`src/rtl/jk_req_if.sv`:
```
// Requester command channel for jk_bank_sched.
// A valid/ready handshake carrying one masked command with a repeat count.
interface jk_req_if #(
  parameter int WIDTH = 8,
  parameter int CNTW  = 4
);
  logic             valid;
  logic             ready;
  logic [1:0]       op;
  logic [WIDTH-1:0] mask;
  logic [CNTW-1:0]  cnt;

  modport master (
    output valid, op, mask, cnt,
    input  ready
  );

  modport slave (
    input  valid, op, mask, cnt,
    output ready
  );
endinterface

```
`src/rtl/jk_bank_sched.sv`:
```
// Round-robin command scheduler for a shared bank of jk flip-flops.
// Drives a granted command for cnt+1 cycles, then one idle gap with done.
module jk_bank_sched #(
  parameter int WIDTH = 8,
  parameter int CNTW  = 4
) (
  input  logic             clk,
  input  logic             rst,
  jk_req_if.slave          req0,
  jk_req_if.slave          req1,
  output logic [WIDTH-1:0] j,
  output logic [WIDTH-1:0] k,
  output logic             busy,
  output logic             gnt_id,
  output logic             done
);

  typedef enum logic [1:0] {
    IDLE,
    APPLY,
    GAP
  } state_t;

  state_t           state_q, state_d;
  logic             last_q, last_d;
  logic             gnt_q, gnt_d;
  logic             busy_q, busy_d;
  logic             done_q, done_d;
  logic [1:0]       op_q, op_d;
  logic [WIDTH-1:0] mask_q, mask_d;
  logic [WIDTH-1:0] j_q, j_d;
  logic [WIDTH-1:0] k_q, k_d;
  logic [CNTW-1:0]  rem_q, rem_d;

  logic             sel1;
  logic             take;
  logic [1:0]       win_op;
  logic [WIDTH-1:0] win_mask;
  logic [CNTW-1:0]  win_cnt;

  // Requester 1 wins alone, or on a tie when requester 0 was served last.
  assign sel1 = req1.valid & (~req0.valid | ~last_q);
  assign take = (state_q == IDLE)
              & (req0.valid | req1.valid)
              & ~rst;

  assign req0.ready = take & ~sel1;
  assign req1.ready = take & sel1;

  assign win_op   = sel1 ? req1.op   : req0.op;
  assign win_mask = sel1 ? req1.mask : req0.mask;
  assign win_cnt  = sel1 ? req1.cnt  : req0.cnt;

  always_comb begin
    state_d = state_q;
    last_d  = last_q;
    gnt_d   = gnt_q;
    busy_d  = busy_q;
    done_d  = 1'b0;
    op_d    = op_q;
    mask_d  = mask_q;
    j_d     = j_q;
    k_d     = k_q;
    rem_d   = rem_q;
    unique case (state_q)
      IDLE: begin
        if (take) begin
          op_d    = win_op;
          mask_d  = win_mask;
          rem_d   = win_cnt;
          gnt_d   = sel1;
          last_d  = sel1;
          j_d     = win_mask & {WIDTH{win_op[1]}};
          k_d     = win_mask & {WIDTH{win_op[0]}};
          busy_d  = 1'b1;
          state_d = APPLY;
        end
      end
      APPLY: begin
        if (rem_q == '0) begin
          j_d     = '0;
          k_d     = '0;
          done_d  = 1'b1;
          state_d = GAP;
        end else begin
          rem_d = rem_q - CNTW'(1);
          j_d   = mask_q & {WIDTH{op_q[1]}};
          k_d   = mask_q & {WIDTH{op_q[0]}};
        end
      end
      GAP: begin
        busy_d  = 1'b0;
        state_d = IDLE;
      end
      default: begin
        state_d = IDLE;
      end
    endcase
  end

  always_ff @(posedge clk) begin
    if (rst) begin
      state_q <= IDLE;
      last_q  <= 1'b1;
      gnt_q   <= 1'b0;
      busy_q  <= 1'b0;
      done_q  <= 1'b0;
      op_q    <= '0;
      mask_q  <= '0;
      j_q     <= '0;
      k_q     <= '0;
      rem_q   <= '0;
    end else begin
      state_q <= state_d;
      last_q  <= last_d;
      gnt_q   <= gnt_d;
      busy_q  <= busy_d;
      done_q  <= done_d;
      op_q    <= op_d;
      mask_q  <= mask_d;
      j_q     <= j_d;
      k_q     <= k_d;
      rem_q   <= rem_d;
    end
  end

  assign j      = j_q;
  assign k      = k_q;
  assign busy   = busy_q;
  assign gnt_id = gnt_q;
  assign done   = done_q;

endmodule

```
`src/flat_wrapper.sv`:
```
// flat-port wrapper written by rule: the top's interface ports become plain ports
module jk_bank_sched_flat 
#(
  parameter int WIDTH = 8,
  parameter int CNTW  = 4
)
  (clk, rst, j, k, busy, gnt_id, done, req0_valid, req0_op, req0_mask, req0_cnt, req0_ready, req1_valid, req1_op, req1_mask, req1_cnt, req1_ready);
  jk_req_if #(.WIDTH(WIDTH), .CNTW(CNTW)) req0_i ();
  jk_req_if #(.WIDTH(WIDTH), .CNTW(CNTW)) req1_i ();
  input  logic clk;
  input  logic rst;
  output logic [WIDTH-1:0] j;
  output logic [WIDTH-1:0] k;
  output logic busy;
  output logic gnt_id;
  output logic done;
  input wire logic [$bits(req0_i.valid)-1:0] req0_valid;
  input wire logic [$bits(req0_i.op)-1:0] req0_op;
  input wire logic [$bits(req0_i.mask)-1:0] req0_mask;
  input wire logic [$bits(req0_i.cnt)-1:0] req0_cnt;
  output wire logic [$bits(req0_i.ready)-1:0] req0_ready;
  input wire logic [$bits(req1_i.valid)-1:0] req1_valid;
  input wire logic [$bits(req1_i.op)-1:0] req1_op;
  input wire logic [$bits(req1_i.mask)-1:0] req1_mask;
  input wire logic [$bits(req1_i.cnt)-1:0] req1_cnt;
  output wire logic [$bits(req1_i.ready)-1:0] req1_ready;
  assign req0_i.valid = req0_valid;
  assign req0_i.op = req0_op;
  assign req0_i.mask = req0_mask;
  assign req0_i.cnt = req0_cnt;
  assign req0_ready = req0_i.ready;
  assign req1_i.valid = req1_valid;
  assign req1_i.op = req1_op;
  assign req1_i.mask = req1_mask;
  assign req1_i.cnt = req1_cnt;
  assign req1_ready = req1_i.ready;
  jk_bank_sched #(.WIDTH(WIDTH), .CNTW(CNTW)) u_core (.clk(clk), .rst(rst), .req0(req0_i), .req1(req1_i), .j(j), .k(k), .busy(busy), .gnt_id(gnt_id), .done(done));
endmodule
```
`config.mk`:
```
export PLATFORM = asap7
export DESIGN_NAME = jk_bank_sched_flat
export DESIGN_NICKNAME = d
export VERILOG_FILES = /design/src/rtl/jk_req_if.sv /design/src/rtl/jk_bank_sched.sv /design/src/flat_wrapper.sv
export SDC_FILE = /design/constraint.sdc
export NUM_CORES = 1
export LEC_CHECK = 0
export BUFFER_PORTS_ARGS = -buffer_cell BUFx2_ASAP7_75t_R
export CORE_MARGIN = 0.5
export CORE_UTILIZATION = 40
export CORNER = BC
export CTS_CLUSTER_DIAMETER = 40
export DETAILED_ROUTE_END_ITERATION = 6
export GPL_TIMING_DRIVEN = 1
export HOLD_SLACK_MARGIN = 8.0
export PLACE_DENSITY = 0.65
export SYNTH_ARGS = -nofsm -noshare
export SYNTH_HDL_FRONTEND = slang
export SYNTH_SLANG_ARGS = --single-unit
```
`constraint.sdc`:
```
# times in ps, capacitances in fF
create_clock -name clk -period 150 [get_ports clk]
set_input_delay 7.5 -clock clk [delete_from_list [all_inputs] [get_ports clk]]
set_output_delay 7.5 -clock clk [all_outputs]
set_load 0.5 [all_outputs]
```
==> results.toml, run 1 <==
[logic_synthesis]
synth_nets = 305
avgSynthCellArea_um2 = 0.1178
synthDistinctLibCells = 26
syn_area_um2 = 32.15
synth.top_cells.by_area = "DFFHQNx1, AND4x1, OR3x1"
async_reset_ff_frac = 0
synth_cells = 273
ys.flop_type = "DFFHQNx1"
yosysTopAreaCellShare = 0.3265
synth.yosys.seq_area_share = 0.3265
ys.warnings.count = 1
yosys.area.top_type = "DFFHQNx1"
yosys_register_bits = 36

[detailed_routing]
ant_nets = 0
finalWirelength_um = 775
detail_route.first_pass.iterations = 4
vias = 2916
drtIter0Drc = 82
viasPerCell = 6.553
wl_per_cell_um = 1.742
drc = 0

[sta]
fin_skew_ps = 3.390
slew_headroom = 0.8811
finalSetupViolCount = 24
final-max-slew-violation-count = 0
layout_min_cycle_time_ps = 170.6
hold_ws_ps = 8.770
fmax_mhz = 5861
rsz0062_at_grt = "yes"
fin_ws_ps = -20.63
hold_violations = 0
worstMarginPinSlew_ps = 38.05
period_share = 1.138

[critical_path]
path_class = "register to output port"
cp_max_fo = 5
cp-startpoint = "u_core.state_q[0]$_SDFFE_PP0P_"
rr_worst_depth = 6
reg2reg_to = "u_core.j[2]$_SDFFE_PP0P_"
end_kind = "output port"
cp.arrival_ps = 163
cp_slowest_cell = "DFFHQNx1"
r2r_slack_ps = -17
required_ps = 143
crit_path_max_incr_delay_ps = 50
cp-start-kind = "register"
r2r-start = "u_core.state_q[0]$_SDFFE_PP0P_"
cp_cell_sequence = "AND4x2 -> BUFx6f -> AND2x4 -> BUFx3"

[global_route]
grtUsageTotal = 0.09914
grt_pass1_vias = 2680
grt-ovfl-total = 0
grt_max_degree = 21
grt_pass1_wl_um = 1253

[clock_network]
cts-buffers-inserted = 5
cts.sinks = 36
cts_buffer_depth = 2
htree_levels = 2
cts.clk_slew.worst_paths_ps = 24
cts_tree = "built"
root_buffer = "BUFx2"
clk_latency_ps = 39

[flow_run]
max_cap_violations = 0

[place]
place.gp.congestion = 0.5611
placed_cells = 396
portBuffers = 52
dp_slack_ps = -25.56
dpl.hpwl_um = 545.9

[pwr]
ir_drop_mv = 5.698
powerDensity_nw_per_um2 = 25380
totalPowerFinal_w = 0.001101
leakage_nw = 30.27

[status]
violations = "negative setup slack"
status = "complete, but fails checks"

[finish]
final_nets = 411
drive_gt1_frac = 0.4881
fillers = 463
antenna_cells = 0
area_growth_pct = 34.92
final_cells = 445

[floorplanning]
io_pins = 53
fp.dieH_um = 9.965
core_um2 = 79.39
die_x_um = 9.965
rows = 33
dieArea_um2 = 99.30
initial_core_util = 0.4050

[worst_hold_path]
worstHoldEndpoint = "u_core.rem_q[3]$_SDFFE_PP0P_"
min-delay-start = "req0_cnt[3]"
hold_depth = 5
hp-class = "input pin to register"
-- per-stage QoR --
stage | cell area [um^2] | TNS (ps) | utilization
2_1_floorplan | 32.70 | -233.9 | -
5_1_grt | 43.38 | -407.1 | 0.5464
3_5_place_dp | 39.15 | -656.1 | 0.4931
4_1_cts | 43.22 | -285.3 | 0.5444
3_3_place_gp | 39.15 | -591.2 | 0.4931
6_report | 43.38 | -294.4 | 0.5464
-- final cells by class --
| cell class | instances | area, um^2 | area share |
|---|---|---|---|
| multi-input combinational | 174 | 17.73 | 0.4087 |
| timing repair buffer | 126 | 11.01 | 0.2538 |
| sequential | 36 | 10.51 | 0.2424 |
| tap | 66 | 1.925 | 0.04437 |
| inverter | 36 | 1.604 | 0.03697 |
| clock buffer | 7 | 0.5978 | 0.01378 |
-- power breakdown --
| group | switching [W] | internal (W) | total [W] |
|---|---|---|---|
| Sequential | 0.0000248 | 0.000428 | 0.000453 |
| Clock | 0.000122 | 0.0000771 | 0.000200 |
| Combinational | 0.000195 | 0.000253 | 0.000448 |
| Total | 0.000342 | 0.000759 | 0.00110 |
-- metal layers --
layer	GRT usage	vias up	routed length, um
M3	0.1914	208	360
M4	0.02389	39	76
M6	0	0	0
M7	0	-	0
M1	-	1171	-
M2	0.2462	1498	316
M5	0.02009	0	21
-- cells in the mapped netlist, drive strengths merged (4+ instances only) --
cell type and n:
INV 36, AO21 14, AO22 10, AND4 37, NOR2 20, BUF 27, AND2 14, DFFHQN 36
OR3 34, OA211 18, NAND2 4, AOI21 7, AND3 4
-- layout by cell type, fill, tap and decap left out --
cell type  netlist  layout
OR4x1            2       2
BUFx6f           5      20
AND4x1          37      36
AOI21x1          7       7
NOR2x1          19      19
DFFHQNx2         0       1
NOR2x2           1       1
DFFHQNx1        36      35
NAND2x2          0       1
BUFx3            4      25
OR3x1           34      34
BUFx2           15      86
NAND2x1          4       3
AO22x1          10       1
INVx2            2       2
AND2x2          11      11
BUFx4f           3       2
AND4x2           0       1
AO221x1          2       2
OA211x2         18      18
XNOR2x2          1       1
AND3x1           4       4
INVx1           34      34
OAI22x1          1       1
AO22x2           0       9
OA21x2           2       2
AO21x1          14      14
OAI21x1          2       2
AND2x4           3       3
OR2x2            2       2
-- flip-flops by register name, indices dropped and copies added, names as in the netlist --
| register | count |
|---|---|
| u_core.j | 8 |
| u_core.k | 8 |
| u_core.mask_q | 8 |
| u_core.rem_q | 4 |
| u_core.op_q | 2 |
| u_core.state_q | 2 |
| u_core.busy | 1 |
| u_core.done | 1 |
| u_core.gnt_id | 1 |
| u_core.last_q | 1 |
-- timing repair --
action	4_1_cts	5_1_grt
pin swaps	43	14
endpoints found under the hold margin	14	1
setup buffers	6	1
gates resized for setup	17	0
gates cloned	4	0
hold buffers	30	1
setup endpoints to repair	34	31
-- worst max path at each step --
stage	endpoint	cells past startpoint
floorplan	u_core.j[0]$_SDFFE_PP0P_	6
global placement	u_core.rem_q[2]$_SDFFE_PP0P_	4
detailed placement	u_core.rem_q[1]$_SDFFE_PP0P_	4
CTS	req0_ready	4
global route	req0_ready	4
finish	req0_ready	4
-- logic make-up after synthesis --
group	share of synthesized area
compound gates	0.1968
xor+xnor	0.004989
buf+inv	0.1283
flops	0.3265
simple gates	0.3433
-- worst max-delay path: cells and delay by family, from the launching register on --
| kind | cells | cell delay, ps |
|---|---|---|
| AND/OR/NAND/NOR | 2 | 47 |
| buffers and inverters | 2 | 27 |
| flip-flops | 1 | 50 |
Power figures use the tool's default switching activity.
==> run 2: changes to the inputs <==
--- a/config.mk
+++ b/config.mk
@@ -5,6 +5,7 @@
 export SDC_FILE = /design/constraint.sdc
 export NUM_CORES = 1
 export LEC_CHECK = 0
+export ABC_CLOCK_PERIOD_IN_PS = 150
 export BUFFER_PORTS_ARGS = -buffer_cell BUFx2_ASAP7_75t_R
 export CORE_MARGIN = 0.5
 export CORE_UTILIZATION = 40
==> constraint.sdc (replaced) <==
# times in ps, capacitances in fF
create_clock -name clk -period 150 [get_ports clk]
set_input_delay 30 -clock clk [delete_from_list [all_inputs] [get_ports clk]]
set_output_delay 30 -clock clk [all_outputs]
set_load 0.5 [all_outputs]
==> results.toml, run 2 (synthesis gave the netlist of run 1 again) <==
[finish]
drive_gt1_frac = 0.4657
regArea_um2 = 10.50
area_growth_pct = 29.80
final_nets = 381
final_cell_mix = "BUFx2, AND4x1, DFFHQNx1"
multi_input_area_um2 = 18.25
fin_area_um2 = 41.73
final_util = 0.5256
fillers = 440
antenna_cells = 0
final_common_cell = "BUFx2"

[sta]
fmax_mhz = 5525
final-max-slew-violation-count = 0
layout_min_cycle_time_ps = 181.0
fin_skew_ps = 3.498
period_share = 1.207
rsz0062_at_grt = "yes"
hold_violations = 0
slew_headroom = 0.8717
finalSetupViolCount = 23
fin_ws_ps = -30.98
worstMarginPinSlew_ps = 41.05

[detailed_routing]
vias = 2784
drtIter0Drc = 64
wl_m4_um = 56
m3_length_um = 354
finalWirelength_um = 739
viasPerCell = 6.692
drc = 0
wl_m2_um = 309
wl_per_cell_um = 1.776
ant_nets = 0
detail_route.first_pass.iterations = 3

[global_route]
grt_pass1_wl_um = 1157
grtUsageTotal = 0.09175
grt_max_degree = 21
grt-ovfl-total = 0
grt_pass1_vias = 2568

[place]
place.gp.congestion = 0.5560
dpl.hpwl_um = 548.2
dpl_cell_area_um2 = 39.53
portBuffers = 52
dp_slack_ps = -17.88

[critical_path]
end_kind = "output port"
required_ps = 120
path_class = "register to output port"
cp.arrival_ps = 151
cp-start-kind = "register"
cp_max_fo = 4

[pwr]
ir_drop_mv = 6.330
totalPowerFinal_w = 0.001118
leakage_nw = 28.97
powerDensity_nw_per_um2 = 26800

[worst_hold_path]
hp-class = "input pin to register"

[clock_network]
cts-buffers-inserted = 5
root_buffer = "BUFx2"
cts_buffer_depth = 2
cts_tree = "built"
clk_latency_ps = 39
cts.clk_slew.worst_paths_ps = 26
cts.sinks = 36
htree_levels = 2

[status]
status = "complete, but fails checks"
violations = "negative setup slack"

[floorplanning]
die_x_um = 9.965
rows = 33
dieArea_um2 = 99.30
fp.dieH_um = 9.965
core_um2 = 79.39
io_pins = 53
initial_core_util = 0.4050

[flow_run]
max_cap_violations = 0
==> run 2: cell types whose count changed in the layout (fill, tap and decap cells not counted), moves of 3 or more <==
cell	delta
BUFx2	-30
BUFx3	+4
BUFx6f	-3
NOR2x1	-7
NOR2x2	+7
==> run 2: worst max-delay path: stages, from the launching register on <==
cell,delay [ps]
DFFHQNx1,47
OA21x2,26
BUFx6f,14
AND2x4,12
BUFx3,11
==> run 2: through the flow <==
step | TNS (ps) | std cells | hold WS [ps]
2_1_floorplan | -252.2 | 273 | 37.45
3_3_place_gp | -349.3 | 399 | 45.22
3_5_place_dp | -382.8 | 399 | 45.02
4_1_cts | -536.1 | 410 | 11.30
5_1_grt | -443.2 | 416 | 11.17
6_report | -325.0 | 416 | 11.91
==> run 2: report_power, final <==
group / switching (W) / internal (W) / leakage, nW
Combinational: 0.000192 / 0.000239 / 22.6
Clock: 0.000129 / 0.000102 / 0.538
Sequential: 0.0000268 / 0.000428 / 5.80
Total: 0.000348 / 0.000770 / 29.0
==> run 2: timing repair <==
item | CTS | global route
setup buffers | 3 | 5
endpoints found under the hold margin | 0 | 0
gates resized for setup | 3 | 21
pin swaps | 1 | 33
endpoints found under the setup margin | 23 | 27
cloned | 1 | 2
hold buffers | 0 | 0
==> run 2: layout make-up <==
type                            instances  share of cell area
Multi-Input combinational cell        174              0.4375
Inverter                               36             0.03948
Clock buffer                            7             0.01607
Timing Repair Buffer                   96              0.2075
Tap cell                               66             0.04612
Sequential cell                        36              0.2516
Clock inverter                          1            0.001747
==> run 2: per-layer routing <==
layer	global-route usage	part of all wire
M2	0.2223	0.42
M3	0.1820	0.48
M4	0.01853	0.076
M5	0.02180	0.024
M6	0	0
M7	0	0
==> run 2: path summary, 6_finish.rpt <==
| check | start | slack [ps] | depth (start not counted) | end |
|---|---|---|---|---|
| hold / removal | rst | 12 | 3 | u_core.rem_q[3]$_SDFFE_PP0P_ |
| hold reg to reg | u_core.gnt_id$_SDFFE_PP0P_ | 46 | 2 | u_core.gnt_id$_SDFFE_PP0P_ |
| setup reg to reg | u_core.state_q[1]$_SDFFE_PP0P_ | -19 | 7 | u_core.k[1]$_SDFFE_PP0P_ |
| setup / recovery | u_core.last_q$_SDFFE_PP1P_ | -31 | 4 | req1_ready |
==> run 3: changes to the inputs <==
--- a/config.mk
+++ b/config.mk
@@ -5,7 +5,7 @@
 export SDC_FILE = /design/constraint.sdc
 export NUM_CORES = 1
 export LEC_CHECK = 0
-export ABC_CLOCK_PERIOD_IN_PS = 150
+export ABC_CLOCK_PERIOD_IN_PS = 210
 export BUFFER_PORTS_ARGS = -buffer_cell BUFx2_ASAP7_75t_R
 export CORE_MARGIN = 0.5
 export CORE_UTILIZATION = 40
@@ -14,7 +14,6 @@
 export DETAILED_ROUTE_END_ITERATION = 6
 export GPL_TIMING_DRIVEN = 1
 export HOLD_SLACK_MARGIN = 8.0
-export PLACE_DENSITY = 0.65
 export SYNTH_ARGS = -nofsm -noshare
 export SYNTH_HDL_FRONTEND = slang
 export SYNTH_SLANG_ARGS = --single-unit
==> constraint.sdc (replaced) <==
# times in ps, capacitances in fF
create_clock -name clk -period 210 [get_ports clk]
set_input_delay 42 -clock clk [delete_from_list [all_inputs] [get_ports clk]]
set_output_delay 42 -clock clk [all_outputs]
set_load 10 [all_outputs]
==> results.toml, run 3 (synthesis gave the netlist of run 1 again) <==
[critical_path]
cp_cell_sequence = "AND4x2 -> AND2x4 -> BUFx3"
cp-startpoint = "u_core.state_q[1]$_SDFFE_PP0P_"
r2r-start = "u_core.rem_q[1]$_SDFFE_PP0P_"
required_ps = 168
crit_path_max_incr_delay_ps = 49
path_delay_family = "simple AND/OR/NAND/NOR gates"
path_class = "register to output port"
end_kind = "output port"
cp_max_fo = 4
cp.arrival_ps = 161
critPathBufInv = 1
cp-start-kind = "register"
cp_slowest_cell = "DFFHQNx1"

[status]
status = "complete, no violations"

[detailed_routing]
ant_nets = 0
viasPerCell = 6.685
wl_per_cell_um = 1.762
drtIter0Drc = 69
finalWirelength_um = 687
vias = 2607
detail_route.first_pass.iterations = 4
drc = 0

[place]
placed_cells = 378
place.gp.congestion = 0.5197
dpl.hpwl_um = 488.1
portBuffers = 52

[sta]
fmax_mhz = 4919
fin_skew_ps = 3.539
setup-tns-final_ps = 0
slew_headroom = 0.7792
rsz0062_at_grt = "no"
layout_min_cycle_time_ps = 203.3
period_share = 0.9681
final-max-slew-violation-count = 0
worstMarginPinSlew_ps = 70.65
finalSetupViolCount = 0
hold_violations = 0

[clock_network]
htree_levels = 2
cts_buffer_depth = 2
root_buffer = "BUFx2"
cts_tree = "built"
cts.sinks = 36
cts.clk_slew.worst_paths_ps = 25
cts-buffers-inserted = 5
clk_latency_ps = 39

[pwr]
ir_drop_mv = 4.194
internal_power_w = 0.0005141
swShare = 0.3626
leakage_nw = 24.67
pwr-share-clk = 0.194
p_switching_w = 0.0002925
totalPowerFinal_w = 0.0008067
powerDensity_nw_per_um2 = 21290
combPwrFrac = 0.405
sequentialPowerShare = 0.401

[global_route]
grt-ovfl-total = 0
grt_max_degree = 34
grt_pass1_wl_um = 1087
grtUsageTotal = 0.08640
grt_pass1_vias = 2408

[floorplanning]
initial_core_util = 0.4050
rows = 33
dieArea_um2 = 99.30
io_pins = 53
die_x_um = 9.965
fp.dieH_um = 9.965
core_um2 = 79.39

[finish]
antenna_cells = 0
final_nets = 356
final_cells = 390
final_common_cell = "BUFx2"
drive_gt1_frac = 0.3673
final_cell_mix = "BUFx2, AND4x1, DFFHQNx1"
area_growth_pct = 17.87

[worst_hold_path]
min-delay-start = "rst"
hp-class = "input pin to register"

[flow_run]
max_cap_violations = 0
==> run 3: through the flow <==
step / setup WS [ps] / area, um^2 / utilization / hold slack [ps]
6_report: 6.694 / 37.89 / 0.4773 / 24.51
5_1_grt: 2.726 / 37.89 / 0.4773 / 24.10
4_1_cts: 0.6768 / 37.70 / 0.4749 / 23.99
3_5_place_dp: 6.530 / 36.74 / 0.4628 / 43.17
3_3_place_gp: 8.576 / 36.74 / 0.4628 / 42.77
2_1_floorplan: 27.94 / 32.15 / - / 41.47
==> run 3: final cells by class <==
cell class / count / area, um^2
fill: 453 / 41.49
inverter: 36 / 1.604
clock buffer: 7 / 0.6707
timing repair buffer: 71 / 5.657
tap: 66 / 1.925
sequential: 36 / 10.50
multi-input combinational: 174 / 17.54
==> run 3: final timing paths <==
check	endpoint	slack, ps	cells after the start
worst max register to register	u_core.j[6]$_SDFFE_PP0P_	23	5
worst max-delay path	req0_ready	7	3
worst min register to register	u_core.gnt_id$_SDFFE_PP0P_	46	2
worst min-delay path	u_core.rem_q[1]$_SDFFE_PP0P_	25	3
==> run 3: power by group through the flow <==
stage	sequential [W]	clock, W	combinational [W]
2_1_floorplan	0.000335	0	0.000269
3_3_place_gp	0.000335	0	0.000318
3_5_place_dp	0.000335	0	0.000318
4_1_cts	0.000324	0.000158	0.000324
5_1_grt	0.000326	0.000164	0.000339
6_report	0.000324	0.000156	0.000327
==> run 3: per-layer routing <==
metal,part of all wire,wire length [um],track usage,vias up
M6,0,0,0,0
M4,0.067,46,0.02018,33
M7,0,0,0,-
M1,-,-,-,1061
M3,0.47,321,0.1656,150
M2,0.44,303,0.2141,1363
M5,0.023,16,0.02009,0
==> run 3: timing repair <==
item	in CTS	in global routing
resized for setup	2	1
pin swaps	1	1
setup buffers	3	2
hold buffers	0	0
setup endpoints to repair	2	2
==> run 3: tightest hold or removal path, cell delays in order <==
cell	delay [ps]
BUFx2	12
BUFx3	16
AOI21x1	7
